--- src/rtl/gpu_pkg.sv ---
// Shared core definitions: sequencer state encoding, NZP bit positions, default widths.
package gpu_pkg;

   typedef enum logic [2:0] {
      IDLE    = 3'b000,
      FETCH   = 3'b001,
      DECODE  = 3'b010,
      REQUEST = 3'b011,
      WAIT    = 3'b100,
      EXECUTE = 3'b101,
      UPDATE  = 3'b110,
      DONE    = 3'b111
   } core_state_t;

   localparam int unsigned NZP_N = 2;
   localparam int unsigned NZP_Z = 1;
   localparam int unsigned NZP_P = 0;

   localparam int unsigned PC_W_DEF   = 8;
   localparam int unsigned DATA_W_DEF = 8;

endpackage

--- src/rtl/ret_stack.sv ---
// Return-address LIFO used by CALL/RET; only built when PC_CALL_STACK_EN is defined.
`ifdef PC_CALL_STACK_EN
module ret_stack #(
   parameter int unsigned W     = 8,
   parameter int unsigned DEPTH = 4
) (
   input  logic         clk,
   input  logic         reset,
   input  logic         push,
   input  logic         pop,
   input  logic [W-1:0] push_data,
   output logic [W-1:0] top_c,
   output logic         full_c,
   output logic         empty_c
);

   localparam int unsigned IDX_W = $clog2(DEPTH);
   localparam int unsigned PTR_W = IDX_W + 1;

   logic [W-1:0]     mem [DEPTH];
   logic [PTR_W-1:0] sp;
   logic [IDX_W-1:0] top_idx;

   assign full_c  = (sp == PTR_W'(DEPTH));
   assign empty_c = (sp == '0);
   assign top_idx = IDX_W'(sp - PTR_W'(1));
   assign top_c   = mem[top_idx];

   // Pop has priority; a push into a full stack is silently dropped.
   always_ff @(posedge clk) begin
      if (!reset) begin
         sp <= '0;
      end else if (pop && !empty_c) begin
         sp <= sp - PTR_W'(1);
      end else if (push && !full_c) begin
         mem[sp[IDX_W-1:0]] <= push_data;
         sp                 <= sp + PTR_W'(1);
      end
   end

endmodule
`endif

--- src/rtl/pc_nzp_unit.sv ---
// Per-lane PC and NZP condition unit: latches CMP flags in UPDATE, resolves next PC in EXECUTE.
// Optional CALL/RET return stack enabled by defining PC_CALL_STACK_EN.
module pc_nzp_unit
   import gpu_pkg::*;
#(
   parameter int unsigned PC_W        = PC_W_DEF,
   parameter int unsigned DATA_W      = DATA_W_DEF,
   parameter int unsigned STACK_DEPTH = 4
) (
   input  logic              clk,
   input  logic              reset,
   input  logic              enable,
   input  logic [2:0]        core_state,
   input  logic [PC_W-1:0]   current_pc,
   input  logic              decoded_pc_mux,
   input  logic [2:0]        decoded_nzp,
   input  logic [PC_W-1:0]   decoded_imm,
   input  logic              decoded_nzp_write_en,
   input  logic              decoded_call,
   input  logic              decoded_ret,
   input  logic [DATA_W-1:0] alu_out,
   output logic [PC_W-1:0]   next_pc,
   output logic [2:0]        nzp,
   output logic              branch_taken,
   output logic              stack_err
);

   core_state_t     state;
   logic            exec_c;
   logic            upd_c;
   logic            br_hit_c;
   logic [PC_W-1:0] seq_pc_c;
   logic [PC_W-1:0] pc_d;
   logic [2:0]      nzp_d;
   logic            bt_d;
   logic            err_d;
   logic            unused_alu;

   assign state      = core_state_t'(core_state);
   assign exec_c     = enable && (state == EXECUTE);
   assign upd_c      = enable && (state == UPDATE);
   assign seq_pc_c   = current_pc + PC_W'(1);
   assign br_hit_c   = decoded_pc_mux && ((nzp & decoded_nzp) != 3'b000);
   assign unused_alu = ^alu_out[DATA_W-1:3];

`ifdef PC_CALL_STACK_EN
   logic            push_c;
   logic            pop_c;
   logic            full_c;
   logic            empty_c;
   logic [PC_W-1:0] top_c;

   ret_stack #(.W(PC_W), .DEPTH(STACK_DEPTH)) u_ret_stack (
      .clk       (clk),
      .reset     (reset),
      .push      (push_c),
      .pop       (pop_c),
      .push_data (seq_pc_c),
      .top_c     (top_c),
      .full_c    (full_c),
      .empty_c   (empty_c)
   );
`else
   logic unused_stack;
   assign unused_stack = ^{decoded_call, decoded_ret, 32'(STACK_DEPTH)};
`endif

   // Next-state selection: ret > call > branch > sequential, flags only in UPDATE.
   always_comb begin
      pc_d  = next_pc;
      bt_d  = branch_taken;
      nzp_d = nzp;
      err_d = stack_err;
`ifdef PC_CALL_STACK_EN
      push_c = 1'b0;
      pop_c  = 1'b0;
`endif
      if (exec_c) begin
         pc_d = seq_pc_c;
         bt_d = 1'b0;
`ifdef PC_CALL_STACK_EN
         if (decoded_ret) begin
            if (empty_c) begin
               err_d = 1'b1;
            end else begin
               pop_c = 1'b1;
               pc_d  = top_c;
               bt_d  = 1'b1;
            end
         end else if (decoded_call) begin
            pc_d = decoded_imm;
            bt_d = 1'b1;
            if (full_c) err_d = 1'b1;
            else        push_c = 1'b1;
         end else
`endif
         if (br_hit_c) begin
            pc_d = decoded_imm;
            bt_d = 1'b1;
         end
      end
      if (upd_c && decoded_nzp_write_en) begin
         nzp_d = {alu_out[NZP_N], alu_out[NZP_Z], alu_out[NZP_P]};
      end
   end

   always_ff @(posedge clk) begin
      if (!reset) begin
         next_pc      <= '0;
         nzp          <= 3'b000;
         branch_taken <= 1'b0;
         stack_err    <= 1'b0;
      end else begin
         next_pc      <= pc_d;
         nzp          <= nzp_d;
         branch_taken <= bt_d;
         stack_err    <= err_d;
      end
   end

endmodule

--- config.mk ---
export PLATFORM = ihp-sg13g2
export DESIGN_NAME = pc_nzp_unit
export DESIGN_NICKNAME = d
export VERILOG_FILES = /design/src/rtl/gpu_pkg.sv /design/src/rtl/ret_stack.sv /design/src/rtl/pc_nzp_unit.sv
export SDC_FILE = /design/constraint.sdc
export NUM_CORES = 1
export LEC_CHECK = 0
export BUFFER_PORTS_ARGS = -buffer_cell sg13g2_buf_1
export CAP_MARGIN = 0
export CORE_MARGIN = 30
export CORE_UTILIZATION = 30
export CTS_CLUSTER_SIZE = 4
export DETAILED_ROUTE_END_ITERATION = 10
export SLEW_MARGIN = 25
export SYNTH_ARGS = -nofsm -noshare
export SYNTH_HDL_FRONTEND = slang
export SYNTH_SLANG_ARGS = --single-unit
--- constraint.sdc ---
create_clock -name clk -period 2 [get_ports clk]
set_input_delay 0.4 -clock clk [delete_from_list [all_inputs] [get_ports clk]]
set_output_delay 0.4 -clock clk [all_outputs]
set_load 0.005 [all_outputs]
==> results of run 1 <==
## worst reg2reg max path, stage by stage (launching register included)
cell	delay [ns]
dfrbpq_1	0.22
a22oi_1	0.12
a21oi_2	0.14
buf_1	0.17
a21oi_1	0.11
a21o_1	0.13
## worst paths after layout
path	slack (ns)	end	depth (start not counted)
max	0.96	next_pc[3]	6
min	0.31	branch_taken	2
max reg2reg	1.03	next_pc[3]	5
min reg2reg	0.31	branch_taken	2
## where the power goes
group | internal (W) | total, W | switching [W]
Combinational | 0.0000200 | 0.0000454 | 0.0000254
Clock | 0.0000301 | 0.0000800 | 0.0000498
Sequential | 0.000327 | 0.000328 | 0.00000132
Total | 0.000377 | 0.000454 | 0.0000765
## cell families after synthesis
logic type	count (synthesis)
AND/OR/NAND/NOR	45
other	2
buffers and inverters	6
AO/OA/AOI/OAI	14
flip-flops	12
XOR/XNOR	4
multiplexers	4
## cells in the final DEF, fill, tap and decap left out, types with 4 or more instances in the layout
| cell | n |
|---|---|
| buf_1 | 44 |
| nand3_1 | 16 |
| dfrbpq_1 | 12 |
| tiehi | 12 |
| nand2_1 | 7 |
| and2_1 | 6 |
| o21ai_1 | 4 |
| nand4_1 | 4 |
| inv_1 | 4 |
| mux2_1 | 4 |
## metal layers
metal | GRT usage [%] | up-vias
Metal1 | - | 421
Metal2 | 9.12 | 318
Metal3 | 4.72 | 16
Metal4 | 0 | 2
Metal5 | 0 | -
## Yosys cell counts, types with 2 or more instances
master / number / area (µm²)
and2_1: 6 / 54.4
a22oi_1: 3 / 32.5
nor2b_1: 2 / 18.1
a21o_1: 3 / 38.1
dfrbpq_1: 12 / 588
nand2_1: 7 / 50.8
nand3_1: 16 / 145
nand4_1: 4 / 43.5
mux2_1: 4 / 72.6
and4_1: 2 / 29.0
xor2_1: 3 / 43.5
nor3_2: 2 / 32.7
a21oi_1: 3 / 27.2
o21ai_1: 4 / 36.3
inv_1: 4 / 21.8
buf_1: 2 / 14.5
## registers in the layout (all words and copies together) (netlist names)
| name | flops |
|---|---|
| next_pc | 8 |
| branch_taken | 1 |
| nzp | 3 |
## area by class of cell
cell class,count,share of cell area [%]
repair buffers,44,18.1
inverters,4,1.23
multi-input cells,67,40.6
tie cells,13,5.33
flip-flops and latches,12,33.2
clock buffers,3,1.54
## stage by stage
stage	power, W	setup WS (ns)	area (µm²)	utilization (%)
2_1_floorplan	0.000357	0.950	1440	-
3_3_place_gp	0.000379	0.785	1740	40.6
3_5_place_dp	0.000380	0.767	1740	40.6
4_1_cts	0.000457	0.953	1770	41.3
5_1_grt	0.000471	0.892	1770	41.3
6_report	0.000454	0.958	1770	41.3
==> flow_metrics.env, run 1 <==
export IMPL_status="finished, final reports clean"
export IMPL_start_kind="input pin"
export IMPL_finalHoldViolCount=0
export IMPL_ys_ff_latch=12
export IMPL_crit_fanout=6
export IMPL_ant_nets=0
export IMPL_gp_congestion=0.526
export IMPL_ff_latch_area_um2=588
export IMPL_rows=17
export IMPL_holdWs_ns=0.314
export IMPL_drv_cap=0
export IMPL_ctsHoldBuffers=0
export IMPL_ys_types=26
export IMPL_dp_hpwl_mm=3.40
export IMPL_path_cells="buf_1, a22oi_1, a21oi_2, buf_1, a21oi_1, a21o_1"
export IMPL_firstDrtPassIters=4
export IMPL_setup_tns_ns=0
export IMPL_r2r_start="nzp[1]"
export IMPL_die_area_um2=16200
export IMPL_synth_main_ff_cell="dfrbpq_1"
export IMPL_slowest_stage="buf_1"
export IMPL_crit_family="compound AO/OA/AOI/OAI gates"
export IMPL_syn_avg_cell_area_um2=15.6
export IMPL_synth_comb_area_leader="simple AND/OR/NAND/NOR gates"
export IMPL_nets=182
export IMPL_grt_overflow=0
export IMPL_coreArea_um2=4290
export IMPL_metal3_wirelength_mm=1.53
export IMPL_track_usage_pct=3.33
export IMPL_first_global_vias=794
export IMPL_cts_buffers_inserted=3
export IMPL_max_slew_margin_rel_pct=89.4
export IMPL_cts_tree="done"
export IMPL_syn_inst=87
export IMPL_worst_setup_path_type="input pin to flip-flop"
export IMPL_synth_compound_area_share_pct=11.0
export IMPL_io_buffer_count=41
export IMPL_crit_path_max_incr_delay_ns=0.15
export IMPL_antennaDiodeCount=0
export IMPL_fin_cells=143
export IMPL_tightest_slew_ns=0.266
export IMPL_post_cts_setup_buffers=0
export IMPL_clockBufferDepth=2
export IMPL_synth_area_um2=1360
export IMPL_p_leak_nw=159
export IMPL_viasPerCell=5.29
export IMPL_crit_required_ns=2.06
export IMPL_cts_sinks=12
export IMPL_routed_wirelength_mm=3.85
export IMPL_slew_violations=0
export IMPL_die_w_um=127
export IMPL_antenna_found_initial=0
export IMPL_fmax_mhz=960
export IMPL_drtIter0Drc=36
export IMPL_metal4_length_um=37
export IMPL_crit_arrival_ns=1.10
export IMPL_rsz0062_at_grt="false"
export IMPL_cts_resized_gates=0
export IMPL_hold_path_class="flip-flop to flip-flop"
export IMPL_dr_total_vias=757
export IMPL_critical_path_buf_inv_count=2
export IMPL_routed_top_layer="Metal5"
export IMPL_multi_input_area_um2=719
export IMPL_drv_fanout=0
export IMPL_grt_start_max_net_pins=9
export IMPL_path_common_cell="buf_1"
export IMPL_pin_count=50
export IMPL_finalCritPeriodShare_pct=52.1
export IMPL_setup_viol=0
export IMPL_drt_metal2_wl_mm=2.28
export IMPL_end_kind="flip-flop"
export IMPL_drive_gt1_share_pct=5.59
export IMPL_die_h_um=127
export IMPL_hp_start="branch_taken"
export IMPL_start_util_pct=31.7
export IMPL_grt_pass1_wl_mm=5.58
export IMPL_cts_htree_levels=1
export IMPL_synth_warnings=1
export IMPL_clockRootBuffer="buf_2"
export IMPL_n_tap_cell=0
export IMPL_n_fill_cell=287
export IMPL_clkSlewWorstSetupHoldPaths_ns=0.07
export IMPL_min_period_ns=1.04
export IMPL_peakVddDrop_mv=2.24
export IMPL_worstSetupStartpoint="decoded_nzp[1]"
export IMPL_yosys_area_share_xor_xnor_pct=4.28
export IMPL_post_route_drc_count=0
export IMPL_area_delta_synth_final_pct=30.3
export IMPL_seq_area_frac_synth_pct=43.3
export IMPL_powerDensity_nw_per_um2=256
export IMPL_synth_mux_area_share_pct=5.35
export IMPL_synth_simple_gate_area_share_pct=32.4
export IMPL_clock_skew_ns=0.00703
export IMPL_wl_per_cell_um=26.9
export IMPL_clkLatencyLatePin_ns=0.17
export IMPL_dp_cells=140
(Power assumes the default switching activity.)
==> run 2, diff against run 1 <==
==> constraint.sdc (replaced) <==
create_clock -name clk -period 0.9 [get_ports clk]
set_input_delay 0.18 -clock clk [delete_from_list [all_inputs] [get_ports clk]]
set_output_delay 0.18 -clock clk [all_outputs]
set_load 0.005 [all_outputs]
==> flow_metrics.env, run 2 (synthesis gave the netlist of run 1 again) <==
export IMPL_clkLatencyLatePin_ns=0.17
export IMPL_finalHoldViolCount=0
export IMPL_critical_path_buf_inv_count=0
export IMPL_dr_total_vias=822
export IMPL_peakVddDrop_mv=3.69
export IMPL_top_usage_layer="Metal2"
export IMPL_io_buffer_count=41
export IMPL_routed_wirelength_mm=4.05
export IMPL_ff2ff_setup_slack_ns=0.01
export IMPL_fmax_mhz=1130
export IMPL_path_common_cell="a21oi_2"
export IMPL_crit_path_max_incr_delay_ns=0.21
export IMPL_coreArea_um2=4290
export IMPL_reg_top3="next_pc: 8 flops, nzp: 3 flops, branch_taken: 1 flops"
export IMPL_ant_nets=0
export IMPL_dp_hpwl_mm=3.58
export IMPL_grt_pass1_wl_mm=5.96
export IMPL_metal2_usage_pct=9.98
export IMPL_dp_slack_ns=-0.0807
export IMPL_use_metal4_pct=0
export IMPL_p_leak_nw=148
export IMPL_cts_tree="done"
export IMPL_metal4_length_um=39
export IMPL_metal3_wirelength_mm=1.65
export IMPL_rsz0062_at_grt="true"
export IMPL_drive_gt1_share_pct=8.07
export IMPL_post_route_drc_count=0
export IMPL_grt_overflow=0
export IMPL_placed_area_um2=1880
export IMPL_worstSetupPathDepth=4
export IMPL_fin_ws_ns=0.0119
export IMPL_powerDensity_nw_per_um2=527
export IMPL_antennaDiodeCount=0
export IMPL_cts_htree_levels=1
export IMPL_start_util_pct=31.7
export IMPL_end_kind="flip-flop"
export IMPL_n_tap_cell=0
export IMPL_wl_per_cell_um=25.2
export IMPL_rows=17
export IMPL_clockRootBuffer="buf_2"
export IMPL_firstDrtPassIters=4
export IMPL_clock_skew_ns=0.00164
export IMPL_crit_family="compound AO/OA/AOI/OAI gates"
export IMPL_die_area_um2=16200
export IMPL_cts_sinks=12
export IMPL_viasPerCell=5.11
export IMPL_clockBufferDepth=2
export IMPL_hold_path_class="input pin to flip-flop"
export IMPL_antenna_found_initial=0
export IMPL_finalCritPeriodShare_pct=98.7
export IMPL_slew_violations=0
export IMPL_grt_start_max_net_pins=9
export IMPL_die_w_um=127
export IMPL_holdWs_ns=0.192
export IMPL_min_period_ns=0.888
export IMPL_tightest_slew_ns=0.185
export IMPL_use_metal3_pct=4.72
export IMPL_crit_fanout=6
export IMPL_start_kind="flip-flop"
export IMPL_clkSlewWorstSetupHoldPaths_ns=0.07
export IMPL_worstSetupStartpoint="nzp[1]"
export IMPL_drt_metal2_wl_mm=2.36
export IMPL_layout_common_cells="buf_1 (59), nand3_1 (16), dfrbpq_1 (12), tiehi (12), nand2_1 (7)"
export IMPL_r2r_start="nzp[1]"
export IMPL_area_delta_synth_final_pct=43.0
export IMPL_path_cells="a22oi_1, a21oi_2, mux2_1, a21oi_2"
export IMPL_fin_cells=161
export IMPL_cp_endpoint="next_pc[0]"
export IMPL_first_global_vias=869
export IMPL_r2r_end="next_pc[0]"
export IMPL_nets=200
export IMPL_largest_register_ffs=8
export IMPL_gp_congestion=0.528
export IMPL_dp_cells=156
export IMPL_worst_setup_path_type="flip-flop to flip-flop"
export IMPL_drtIter0Drc=51
export IMPL_crit_required_ns=0.95
export IMPL_die_h_um=127
export IMPL_slowest_stage="mux2_1"
export IMPL_drv_cap=0
export IMPL_ctsHoldBuffers=0
export IMPL_fin_area_um2=1940
export IMPL_r2r_worst_path_cells=4
export IMPL_max_slew_margin_rel_pct=92.6
export IMPL_drv_fanout=0
export IMPL_regMostFlops="next_pc"
export IMPL_pin_count=50
export IMPL_cts_buffers_inserted=3
export IMPL_setup_viol=0
export IMPL_crit_arrival_ns=0.94
export IMPL_status="finished, final reports clean"
export IMPL_track_usage_pct=3.52
export IMPL_layout_commonest_cell="buf_1"
run 2: changes by cell type in the layout (fill, tap and decap cells not counted):
| cell | change |
|---|---|
| a21o_1 | -1 |
| a21o_2 | +1 |
| buf_8 | +2 |
| buf_1 | +15 |
| buf_2 | +1 |
| a21oi_1 | -1 |
| a21oi_2 | +1 |
run 2: how the worst min path moves through the flow:
stage	startpoint	endpoint	slack (ns)	cells past startpoint
6_report	decoded_imm[4]	next_pc[4]	0.19	3
5_1_grt	decoded_imm[1]	next_pc[1]	0.18	3
3_5_place_dp	next_pc[2]	next_pc[2]	0.30	2
2_1_floorplan	branch_taken	branch_taken	0.28	2
3_3_place_gp	branch_taken	branch_taken	0.28	2
4_1_cts	decoded_imm[4]	next_pc[4]	0.19	3
run 2: final cells by class:
class                   instances  area, µm²
clock buffers                   3       27.2
fillers                       292       2350
inverters                       4       21.8
multi-input cells              67        726
flip-flops and latches         12        588
tie cells                      13       94.3
repair buffers                 62        484
run 2: repair_timing:
item                                    in CTS  in global routing
pin swaps                                    1                  9
resized for setup                            1                  3
setup buffers                                1                  1
endpoints found under the setup margin       4                  6
run 2: report_power, final:
group	internal [W]	switching [W]
Combinational	0.0000547	0.0000616
Clock	0.0000670	0.000111
Sequential	0.000727	0.00000282
run 2: stage by stage:
stage	utilization, %	setup TNS, ns	total power, W
2_1_floorplan	-	0	0.000792
3_3_place_gp	43.8	-0.261	0.000854
3_5_place_dp	43.8	-0.521	0.000858
4_1_cts	44.6	0	0.00103
5_1_grt	45.3	-0.274	0.00106
6_report	45.3	0	0.00102
run 2: routing by layer:
metal	share of wire, %	vias to the layer above
Metal2	58	353
Metal5	0	-
Metal4	0.96	0
Metal3	41	12
Metal1	-	457
run 2: worst min-delay path: cells and delay by family:
| kind | cells | cell delay, ns |
|---|---|---|
| AND/OR/NAND/NOR | 2 | 0.10 |
| buffers and inverters | 1 | 0.05 |
==> run 3, diff against run 2 <==
--- a/config.mk
+++ b/config.mk
@@ -5,13 +5,14 @@
 export SDC_FILE = /design/constraint.sdc
 export NUM_CORES = 1
 export LEC_CHECK = 0
+export ABC_AREA = 1
 export BUFFER_PORTS_ARGS = -buffer_cell sg13g2_buf_1
 export CAP_MARGIN = 0
-export CORE_MARGIN = 30
+export CORE_MARGIN = 22
 export CORE_UTILIZATION = 30
 export CTS_CLUSTER_SIZE = 4
 export DETAILED_ROUTE_END_ITERATION = 10
-export SLEW_MARGIN = 25
+export SLEW_MARGIN = 20
 export SYNTH_ARGS = -nofsm -noshare
 export SYNTH_HDL_FRONTEND = slang
 export SYNTH_SLANG_ARGS = --single-unit
==> flow_metrics.env, run 3 <==
export IMPL_cts_htree_levels=1
export IMPL_rsz0062_at_grt="true"
export IMPL_finalHoldViolCount=0
export IMPL_pin_count=50
export IMPL_drv_fanout=0
export IMPL_peakVddDrop_mv=3.09
export IMPL_synth_compound_area_share_pct=24.0
export IMPL_dr_total_vias=791
export IMPL_first_global_vias=830
export IMPL_clockBufferDepth=2
export IMPL_r2r_start="nzp[0]"
export IMPL_regMostFlops="next_pc"
export IMPL_antennaDiodeCount=0
export IMPL_firstDrtPassIters=4
export IMPL_clockRootBuffer="buf_2"
export IMPL_path_common_cell="nand3_1"
export IMPL_hold_path_class="input pin to flip-flop"
export IMPL_clkLatencyLatePin_ns=0.16
export IMPL_dp_hpwl_mm=2.95
export IMPL_ff2ff_setup_slack_ns=0.08
export IMPL_ys_top_cells_by_count="a21oi_1 (19), o21ai_1 (14), dfrbpq_1 (12)"
export IMPL_crit_fanout=4
export IMPL_synth_simple_gate_area_share_pct=21.4
export IMPL_area_delta_synth_final_pct=52.5
export IMPL_finalCritPeriodShare_pct=94.6
export IMPL_hold_end="nzp[0]"
export IMPL_coreArea_um2=3890
export IMPL_layout_commonest_cell="buf_1"
export IMPL_largest_register_ffs=8
export IMPL_nets=200
export IMPL_syn_avg_cell_area_um2=13.9
export IMPL_die_w_um=109
export IMPL_crit_arrival_ns=0.89
export IMPL_layout_common_cells="buf_1 (52), a21oi_1 (19), o21ai_1 (14)"
export IMPL_placed_area_um2=1730
export IMPL_cts_sinks=12
export IMPL_min_period_ns=0.851
export IMPL_yosysTopAreaCell="dfrbpq_1"
export IMPL_io_buffer_count=41
export IMPL_status="finished, final reports clean"
export IMPL_viasPerCell=4.91
export IMPL_wl_per_cell_um=21.5
export IMPL_synth_top_area_share_pct=47.1
export IMPL_grt_overflow=0
export IMPL_drive_gt1_share_pct=10.6
export IMPL_crit_required_ns=0.94
export IMPL_synth_most_common_cell="a21oi_1"
export IMPL_reg_top3="next_pc: 8 flops, nzp: 3 flops, branch_taken: 1 flops"
export IMPL_r2r_end="next_pc[7]"
export IMPL_clkSlewWorstSetupHoldPaths_ns=0.07
export IMPL_start_util_pct=32.1
export IMPL_max_slew_margin_rel_pct=93.0
export IMPL_grt_start_max_net_pins=9
export IMPL_rows=16
export IMPL_grt_pass1_wl_mm=5.24
export IMPL_whs_path_depth=3
export IMPL_routed_wirelength_mm=3.46
export IMPL_die_h_um=109
export IMPL_post_route_drc_count=0
export IMPL_fmax_mhz=1170
export IMPL_ant_nets=0
export IMPL_cts_buffers_inserted=3
export IMPL_syn_inst=90
export IMPL_ctsHoldBuffers=0
export IMPL_fin_area_um2=1900
export IMPL_fin_ws_ns=0.0485
export IMPL_holdWs_ns=0.167
export IMPL_antenna_found_initial=0
export IMPL_end_kind="flip-flop"
export IMPL_setup_viol=0
export IMPL_slew_violations=0
export IMPL_drtIter0Drc=48
export IMPL_slowest_stage="nor3_2"
export IMPL_ys_types=18
export IMPL_synthTopCellsByArea="dfrbpq_1 (47%), a21oi_1 (14%), o21ai_1 (10%)"
export IMPL_n_tap_cell=0
export IMPL_dp_cells=154
export IMPL_die_area_um2=11800
export IMPL_yosys_area_share_xor_xnor_pct=1.16
export IMPL_cts_tree="done"
export IMPL_ys_ff_latch=12
export IMPL_powerDensity_nw_per_um2=547
export IMPL_p_leak_nw=132
export IMPL_fin_cells=161
export IMPL_dp_slack_ns=-0.0934
export IMPL_synth_mux_area_share_pct=0
export IMPL_crit_path_max_incr_delay_ns=0.17
export IMPL_synth_warnings=1
export IMPL_synth_main_ff_cell="dfrbpq_1"
export IMPL_gp_congestion=0.540
export IMPL_worst_setup_path_type="input pin to flip-flop"
export IMPL_start_kind="input pin"
export IMPL_track_usage_pct=4.03
export IMPL_n_fill_cell=251
export IMPL_hp_start="alu_out[0]"
export IMPL_tightest_slew_ns=0.177
export IMPL_synth_comb_area_leader="compound AO/OA/AOI/OAI gates"
export IMPL_r2r_worst_path_cells=7
export IMPL_synth_area_um2=1250
export IMPL_seq_area_frac_synth_pct=47.1
export IMPL_drv_cap=0
export IMPL_path_cells="buf_16, nand3_1, nor3_2, nand3_1, nand2b_1, nand3_1, a21oi_1"
export IMPL_clock_skew_ns=0.00549
-- run 3: changes by cell type in the layout (fill, tap and decap cells not counted), moves of 5 or more --
cell     before  now
nand3_1      16    6
and2_1        6    1
a21oi_1       2   19
buf_1        59   52
nor2_1        1    6
o21ai_1       4   14
-- run 3: timing repair --
item | CTS | global route
pin swaps | 0 | 7
resized for setup | 1 | 15
setup buffers | 0 | 4
setup endpoints to repair | 4 | 5
-- run 3: area by class of cell --
type	instances	area [µm²]	share of cell area (%)
tie cells	13	94.3	4.96
multi-input cells	65	581	30.5
inverters	8	49.0	2.57
flip-flops and latches	12	593	31.2
clock buffers	3	27.2	1.43
repair buffers	60	559	29.4
-- run 3: kinds of logic (layout without fill, tap and decap cells) --
kind of cell / count (synthesis) / count (layout)
other cells: 2 / 13
flops: 12 / 12
compound gates: 33 / 33
buf+inv: 11 / 71
xor+xnor: 1 / 1
simple gates: 31 / 31
-- run 3: critical path, delay by kind of cell --
family | cells | cell delay (ns)
AND/OR/NAND/NOR | 5 | 0.58
AO/OA/AOI/OAI | 1 | 0.09
buffers and inverters | 1 | 0.05
-- run 3: power breakdown --
group          internal (W)  total [W]  switching, W
registers          0.000736   0.000741    0.00000506
clock network     0.0000668   0.000171      0.000104
logic             0.0000692   0.000129     0.0000599
total              0.000872    0.00104      0.000169
-- run 3: worst max-delay path by stage --
| stage | cells after the start | end | start | slack [ns] |
|---|---|---|---|---|
| finish | 7 | next_pc[7] | current_pc[2] | 0.05 |
| global route | 7 | next_pc[7] | current_pc[2] | -0.02 |
| CTS | 7 | next_pc[7] | nzp[1] | 0.01 |
| detailed placement | 7 | next_pc[7] | current_pc[1] | -0.09 |
| global placement | 7 | next_pc[7] | current_pc[2] | -0.06 |
| floorplan | 6 | next_pc[7] | current_pc[2] | 0.01 |
-- run 3: routing by layer --
layer | routed length (µm) | up-vias | GRT usage [%] | part of all wire (%)
Metal5 | 0 | - | 0 | 0
Metal3 | 1620 | 10 | 6.60 | 47
Metal1 | - | 445 | - | -
Metal4 | 48 | 0 | 0 | 1.4
Metal2 | 1790 | 336 | 9.92 | 52
-- run 3: metrics by stage --
step	utilization [%]	total power (W)	setup TNS [ns]
3_3_place_gp	44.6	0.000861	-0.206
4_1_cts	45.3	0.00103	0
5_1_grt	48.9	0.00109	-0.0317
2_1_floorplan	-	0.000800	0
6_report	48.9	0.00104	0
3_5_place_dp	44.6	0.000864	-0.369
